$ cat src/rtl/edge_event_arbiter.sv
// Timestamps one-cycle edge pulses from NUM_CH channels and serialises them onto a single
// valid/ready event stream with round-robin arbitration and per-channel overrun tracking.
module edge_event_arbiter #(
  parameter int unsigned  NUM_CH   = 4,
  parameter int unsigned  TS_WIDTH = 16,
  localparam int unsigned CH_W     = $clog2(NUM_CH)
) (
  input  logic                clk,
  input  logic                reset,
  input  logic                enable,
  input  logic [NUM_CH-1:0]   edge_pulse,
  output logic                evt_valid,
  input  logic                evt_ready,
  output logic [CH_W-1:0]     evt_channel,
  output logic [TS_WIDTH-1:0] evt_timestamp,
  output logic                evt_missed,
  output logic [NUM_CH-1:0]   overrun_flags,
  input  logic                clear_overrun
);

  logic [TS_WIDTH-1:0] ts_cnt_q, ts_cnt_d;
  logic [NUM_CH-1:0]   pending_q, pending_d;
  logic [NUM_CH-1:0]   missed_q, missed_d;
  logic [NUM_CH-1:0]   overrun_q, overrun_d;
  logic [TS_WIDTH-1:0] ts_cap_q [NUM_CH];
  logic [TS_WIDTH-1:0] ts_cap_d [NUM_CH];
  logic [CH_W-1:0]     rr_ptr_q, rr_ptr_d;

  logic                evt_valid_q, evt_valid_d;
  logic [CH_W-1:0]     evt_channel_q, evt_channel_d;
  logic [TS_WIDTH-1:0] evt_timestamp_q, evt_timestamp_d;
  logic                evt_missed_q, evt_missed_d;

  logic                load_ok;
  logic                gnt_found;
  logic [CH_W-1:0]     gnt_idx;
  logic [CH_W-1:0]     scan_idx;
  logic [NUM_CH-1:0]   gnt_vec;

  assign load_ok  = !evt_valid_q || evt_ready;
  assign ts_cnt_d = ts_cnt_q + TS_WIDTH'(1);

  // First pending channel at or after rr_ptr, wrapping modulo NUM_CH.
  always_comb begin
    gnt_found = 1'b0;
    gnt_idx   = '0;
    scan_idx  = '0;
    for (int unsigned k = 0; k < NUM_CH; k++) begin
      scan_idx = CH_W'((32'(rr_ptr_q) + k) % NUM_CH);
      if (!gnt_found && pending_q[scan_idx]) begin
        gnt_found = 1'b1;
        gnt_idx   = scan_idx;
      end
    end
    gnt_vec = (load_ok && gnt_found) ? (NUM_CH'(1) << gnt_idx) : '0;
  end

  // A pulse on the channel being granted re-arms it rather than counting as a drop.
  always_comb begin
    pending_d = pending_q;
    missed_d  = missed_q;
    ts_cap_d  = ts_cap_q;
    overrun_d = clear_overrun ? '0 : overrun_q;
    for (int unsigned i = 0; i < NUM_CH; i++) begin
      if (gnt_vec[i]) begin
        pending_d[i] = 1'b0;
        missed_d[i]  = 1'b0;
      end
      if (enable && edge_pulse[i]) begin
        if (!pending_q[i] || gnt_vec[i]) begin
          pending_d[i] = 1'b1;
          ts_cap_d[i]  = ts_cnt_q;
          missed_d[i]  = 1'b0;
        end else begin
          missed_d[i]  = 1'b1;
          overrun_d[i] = 1'b1;
        end
      end
    end
  end

  always_comb begin
    evt_valid_d     = evt_valid_q;
    evt_channel_d   = evt_channel_q;
    evt_timestamp_d = evt_timestamp_q;
    evt_missed_d    = evt_missed_q;
    rr_ptr_d        = rr_ptr_q;
    if (load_ok) begin
      evt_valid_d = gnt_found;
      if (gnt_found) begin
        evt_channel_d   = gnt_idx;
        evt_timestamp_d = ts_cap_q[gnt_idx];
        evt_missed_d    = missed_q[gnt_idx];
        rr_ptr_d        = CH_W'((32'(gnt_idx) + 32'd1) % NUM_CH);
      end
    end
  end

  always_ff @(posedge clk) begin
    if (reset) begin
      ts_cnt_q        <= '0;
      pending_q       <= '0;
      missed_q        <= '0;
      overrun_q       <= '0;
      rr_ptr_q        <= '0;
      evt_valid_q     <= 1'b0;
      evt_channel_q   <= '0;
      evt_timestamp_q <= '0;
      evt_missed_q    <= 1'b0;
      for (int unsigned i = 0; i < NUM_CH; i++) begin
        ts_cap_q[i] <= '0;
      end
    end else begin
      ts_cnt_q        <= ts_cnt_d;
      pending_q       <= pending_d;
      missed_q        <= missed_d;
      overrun_q       <= overrun_d;
      rr_ptr_q        <= rr_ptr_d;
      evt_valid_q     <= evt_valid_d;
      evt_channel_q   <= evt_channel_d;
      evt_timestamp_q <= evt_timestamp_d;
      evt_missed_q    <= evt_missed_d;
      ts_cap_q        <= ts_cap_d;
    end
  end

  assign evt_valid     = evt_valid_q;
  assign evt_channel   = evt_channel_q;
  assign evt_timestamp = evt_timestamp_q;
  assign evt_missed    = evt_missed_q;
  assign overrun_flags = overrun_q;

endmodule

$ cat config.mk
export PLATFORM = asap7
export DESIGN_NAME = edge_event_arbiter
export DESIGN_NICKNAME = d
export VERILOG_FILES = /design/src/rtl/edge_event_arbiter.sv
export SDC_FILE = /design/constraint.sdc
export NUM_CORES = 1
export LEC_CHECK = 0
export ABC_CLOCK_PERIOD_IN_PS = 460
export BUFFER_PORTS_ARGS = -buffer_cell BUFx4_ASAP7_75t_R
export CORE_MARGIN = 2.5
export CORE_UTILIZATION = 59
export CORNER = BC
export DETAILED_ROUTE_END_ITERATION = 8
export HOLD_SLACK_MARGIN = 6.0
export PLACE_DENSITY = 0.86
export SLEW_MARGIN = 0
export SYNTH_ARGS = -nofsm -noshare
export SYNTH_HDL_FRONTEND = slang
export SYNTH_SLANG_ARGS = --single-unit
$ cat constraint.sdc
# times in ps, capacitances in fF
create_clock -name clk -period 460 [get_ports clk]
set_input_delay 92 -clock clk [delete_from_list [all_inputs] [get_ports clk]]
set_output_delay 92 -clock clk [all_outputs]
set_load 10 [all_outputs]
# Word level (Yosys, flattened, before mapping)
# Index checks and enable logic that the tools add are counted.
[op_classes] add_sub_neg=5 n_lt_le_gt_ge=6 shifts=1 muxes=55 bitwise_logic=1 n_reduce_logical=30
[op_table] op="$mux 1" count=41
[op_table] op="$bmux 16 s2" count=1
[op_table] op="$mux 16" count=2
[op_table] op="$add 16x1->16 const B" count=1
[op_table] op="$lt 2x3->1 const B" count=5
[op_table] op="$bmux 1 s2" count=5
[op_table] op="$reduce_and 2->1" count=5
[op_table] op="$logic_and 1x1->1" count=8
[op_table] op="$logic_not 1->1" count=8
[op_table] op="$mux 2" count=4
[op_table] op="$mux 4" count=2
[op_table] op="$reduce_bool 2->1" count=4
[op_table] op="$logic_or 1x1->1" count=5
[op_table] op="$add 2x1->2 const B" count=2
[op_table] op="$add 2x2->2 const B" count=2
[op_table] op="$shl 1x2->4 const A" count=1
[op_table] op="$ge 3x3->1 const B" count=1
[op_table] op="$not 2->3" count=1
[word_totals] regBits=114 in_bits=9 wordCells=114

# Longest topological paths before layout
[depth] word_depth=17 mapped_depth=9

# Least setup slack after synthesis
# OpenSTA, ideal clock, no wires.
[synth_timing] path_type="input-to-reg" from="input enable" to="register ts_cap_q[44] (netlist name)" t_arrival_ps=253.3 t_required_ps=445.1 path_slack_ps=191.8 path_stages=9 path_buffers=3 path_cell_list="BUFx2 > NAND2x1 > INVx1 > AND2x2 > AO32x1 > BUFx2 > BUFx2 > AO21x1 > AOI21x1"
[synth_via] elab_chain_cells=2
[synth_rtl] item="start: declaration" line_no="10" source="input logic enable,"
[synth_rtl] item="$logic_and 1x1->1" line_no="69" source="if (enable && edge_pulse[i]) begin"
[synth_rtl] item="$reduce_and 2->1 (no line)"
[synth_rtl] item="end signal: assignment" line_no="123" source="ts_cap_q <= ts_cap_d;"
[synth_rtl] item="end: declaration" line_no="25" source="logic [TS_WIDTH-1:0] ts_cap_q [NUM_CH];"
# Every way passes these cells.
# A chain may end at the register's enable or synchronous reset.

# Worst setup path after layout
[layout_timing] from="register pending_q[1]" to="register ts_cap_q[16] (netlist name)"
[layout_via] elab_chain_cells=16 elab_cells_between_ends=27 classes_between="1 x shift; 17 x mux; 9 x reduce/logical"
[layout_rtl] item="start: declaration" line_no="22" source="logic [NUM_CH-1:0] pending_q, pending_d;"
[layout_rtl] item="start signal: assignment" line_no="115" source="pending_q <= pending_d;"
[layout_rtl] item="$bmux 1 s2" line_no="50" source="if (!gnt_found && pending_q[scan_idx]) begin"
[layout_rtl] item="$mux 1 (implied by the code)" line_no="50"
[layout_rtl] item="$mux 1" line_no="50"
[layout_rtl] item="$logic_not 1->1" line_no="50"
[layout_rtl] item="$logic_and 1x1->1" line_no="50"
[layout_rtl] item="$mux 1" line_no="50"
[layout_rtl] item="$logic_not 1->1" line_no="50"
[layout_rtl] item="$logic_and 1x1->1" line_no="50"
[layout_rtl] item="$mux 1" line_no="50"
[layout_rtl] item="$logic_not 1->1" line_no="50"
[layout_rtl] item="$logic_and 1x1->1" line_no="50"
[layout_rtl] item="$mux 2 or $mux 1 (tied branches)" line_no="50"
[layout_rtl] item="$shl 1x2->4 or $logic_and 1x1->1 (tied branches)" line_no="55" source="gnt_vec = (load_ok && gnt_found) ? (NUM_CH'(1) << gnt_idx) : '0;"
[layout_rtl] item="$mux 4 *" line_no="55"
[layout_rtl] item="$logic_or 1x1->1 *" line_no="70" source="if (!pending_q[i] || gnt_vec[i]) begin"
[layout_rtl] item="$reduce_and 2->1 (no line) *"
# Every way passes the cells marked *; elsewhere a longest branch is shown, timed or not. The select of a mux whose other input is x is not followed.

==> impl_metrics.json <==
{
  "wl_per_cell_um": 2.27,
  "wl_m3_um": 819,
  "fin_crit_ps": 346,
  "cp-start-kind": "register",
  "syn-instance-count": 579,
  "grt_usage_pct": 7.11,
  "crit_path_end_kind": "register",
  "fin_util_pct": 67.8,
  "start_util_pct": 61.1,
  "synth_warnings": 1,
  "grt_pass1_wl_mm": 2.45,
  "powerDensity_nw_per_um2": 13600,
  "synth_seq_area_share_pct": 43.3,
  "port_buffers": 32,
  "detail-route-antenna-nets": 0,
  "setup_viol": 0,
  "synth_top_area_share_pct": 43.3,
  "setup_slack_ps": 114,
  "clk_pin_slew_ps": 11,
  "place_ws_ps": 96.1,
  "crit_top_cell": "OAI21x1",
  "layout_commonest_cell": "DFFHQNx1",
  "viasPerCell": 7.79,
  "finalHoldViolations": 0,
  "hold_class": "register to register",
  "power.leakage_nw": 51.3,
  "layout_common_cells": "114 x DFFHQNx1, 69 x INVx1, 66 x AO21x1",
  "grt_pass1_vias": 4878,
  "status": "completed",
  "die_w_um": 16.4,
  "holdBufCountCts": 0,
  "critPathMaxStageDelay_ps": 65,
  "grt_max_degree": 68,
  "overflow": 0,
  "fin_nets": 599,
  "vias": 5329,
  "crit_slowest_cell": "OAI21x1",
  "clockBufferDepth": 2,
  "drt-pass1-iter-count": 4,
  "rsz0062_at_grt": "no",
  "diodes": 0,
  "timing.fmax_mhz": 2890,
  "synth_area_leaders": "DFFHQNx1 43%, AO21x1 7.5%, OA211x2 6.1%",
  "die_h_um": 16.4,
  "mappedNetlistArea_um2": 76.7,
  "ff2ff_setup_slack_ps": 114,
  "finalMaxSlewViolations": 0,
  "slew_headroom_pct": 36.6,
  "io_pins": 33,
  "multi_input_area_um2": 36.8,
  "fin_crit_sh_pct": 75.2,
  "clk_latency_ps": 61,
  "crit_fanout": 28,
  "yosys.area.top_type": "DFFHQNx1",
  "layout-drive-gt1-share_pct": 25.2,
  "worstPathCellList": "INVx1, OAI21x1, AOI221x1, BUFx3, OAI21x1, NAND2x2, OA211x2",
  "fp.dieArea_um2": 269,
  "synthToLayoutAreaGrowth_pct": 11.0,
  "cts-root-buf": "BUFx4",
  "clkSinkCount": 114,
  "post-cts-setup-buffers": 0,
  "wl_m2_um": 545,
  "first_iter_violations": 149,
  "route.detailed.drc": 0,
  "cp.required_ps": 516,
  "numCtsBuffers": 17,
  "ff_latch_area_um2": 33.2,
  "tightest_slew_ps": 203,
  "cts_tree": "built",
  "setup.worst_path.class": "register to register",
  "rows": 41,
  "dp_hpwl_mm": 1.03,
  "finalPower_mw": 1.16,
  "setup_tns_ps": 0,
  "gp_congestion": 0.552,
  "synth_fp_nets": 588,
  "cts_resized": 0,
  "h-tree-depth": 4,
  "avgSynthCellArea_um2": 0.132,
  "ys_ff_latch": 114,
  "max-vdd-ir-drop_uv": 4660,
  "coreArea_um2": 126,
  "wirelength_mm": 1.55,
  "synth.distinct_cells": 36,
  "cap_violations": 0,
  "fillers": 578,
  "final.setup_skew_ps": 3.81,
  "m4_length_um": 149,
  "crit_arrival_ps": 402
}
## logic make-up (layout without fill, tap and decap cells)
| family | Yosys count | after routing | synth area share, % |
|---|---|---|---|
| and+or+nand+nor | 146 | 146 | 16.9 |
| buffers and inverters | 113 | 136 | 8.63 |
| AOI/OAI and AO/OA | 202 | 202 | 30.2 |
| DFF | 114 | 114 | 43.3 |
| xor gates and xnor gates | 4 | 4 | 0.855 |
## per-stage QoR
step	cells	hold slack (ps)	instance area, µm²
floorplan	579	34.3	76.7
global placement	653	35.4	79.1
detailed placement	653	35.9	79.1
CTS	684	36.2	85.1
global route	684	37.5	85.1
finish	684	36.0	85.1
## where the power goes
group | leakage (nW) | switching [mW] | internal, mW | total (mW)
Clock | 5.68 | 0.162 | 0.353 | 0.515
Sequential | 18.6 | 0.0213 | 0.414 | 0.436
Combinational | 27.0 | 0.127 | 0.0816 | 0.208
Total | 51.3 | 0.310 | 0.849 | 1.16
## critical path: cells and delay by family, from the launching register on
kind / cells / cell delay [ps]
AO/OA/AOI/OAI: 4 / 161
AND/OR/NAND/NOR: 1 / 40
flip-flops: 1 / 61
buffers and inverters: 2 / 68
## cell usage after synthesis, drive strengths merged
| cell type | instances |
|---|---|
| XNOR2 | 2 |
| AO21 | 66 |
| OAI21 | 10 |
| OR5 | 2 |
| AND3 | 34 |
| INV | 69 |
| OAI22 | 4 |
| AOI221 | 1 |
| DFFHQN | 114 |
| OR4 | 2 |
| AOI211 | 12 |
| AOI21 | 32 |
| AOI22 | 1 |
| AO32 | 8 |
| OR3 | 11 |
| NOR2 | 30 |
| AO222 | 1 |
| BUF | 44 |
| AO31 | 1 |
| AND2 | 16 |
| OA222 | 2 |
| AO221 | 12 |
| NAND2 | 41 |
| XOR2 | 2 |
| OA21 | 8 |
| OA22 | 1 |
| AO33 | 2 |
| OA211 | 40 |
| AND4 | 1 |
| OR2 | 9 |
| AO22 | 1 |
## registers in the layout (all words and copies together) (netlist names)
register / count
overrun_flags: 4
rr_ptr_q: 2
evt_missed: 1
evt_channel: 2
evt_valid: 1
missed_q: 4
pending_q: 4
ts_cnt_q: 16
evt_timestamp: 16
ts_cap_q: 64
## path summary, 6_finish.rpt
path                startpoint            to  cells after the start
setup / recovery  pending_q[1]  ts_cap_q[16]                      7
hold / removal    ts_cap_q[37]  ts_cap_q[37]                      1
setup reg to reg  pending_q[1]  ts_cap_q[16]                      7
hold reg to reg   ts_cap_q[37]  ts_cap_q[37]                      1
## metal layers
| layer | share of wire, % | global-route usage (%) | vias up |
|---|---|---|---|
| M1 | - | - | 2030 |
| M2 | 35 | 14.8 | 2908 |
| M3 | 53 | 15.3 | 347 |
| M4 | 9.6 | 2.30 | 44 |
| M5 | 2.6 | 1.96 | 0 |
| M6 | 0 | 0 | 0 |
| M7 | 0 | 0 | - |
## cell type report
| type | count | area share, % |
|---|---|---|
| clock buffers | 27 | 6.71 |
| well taps | 82 | 2.81 |
| flip-flops and latches | 114 | 39.1 |
| repair buffers | 36 | 4.25 |
| inverters | 69 | 3.55 |
| clock inverters | 4 | 0.343 |
| multi-input cells | 352 | 43.3 |
No activity file was read; power rests on OpenSTA's default activity.
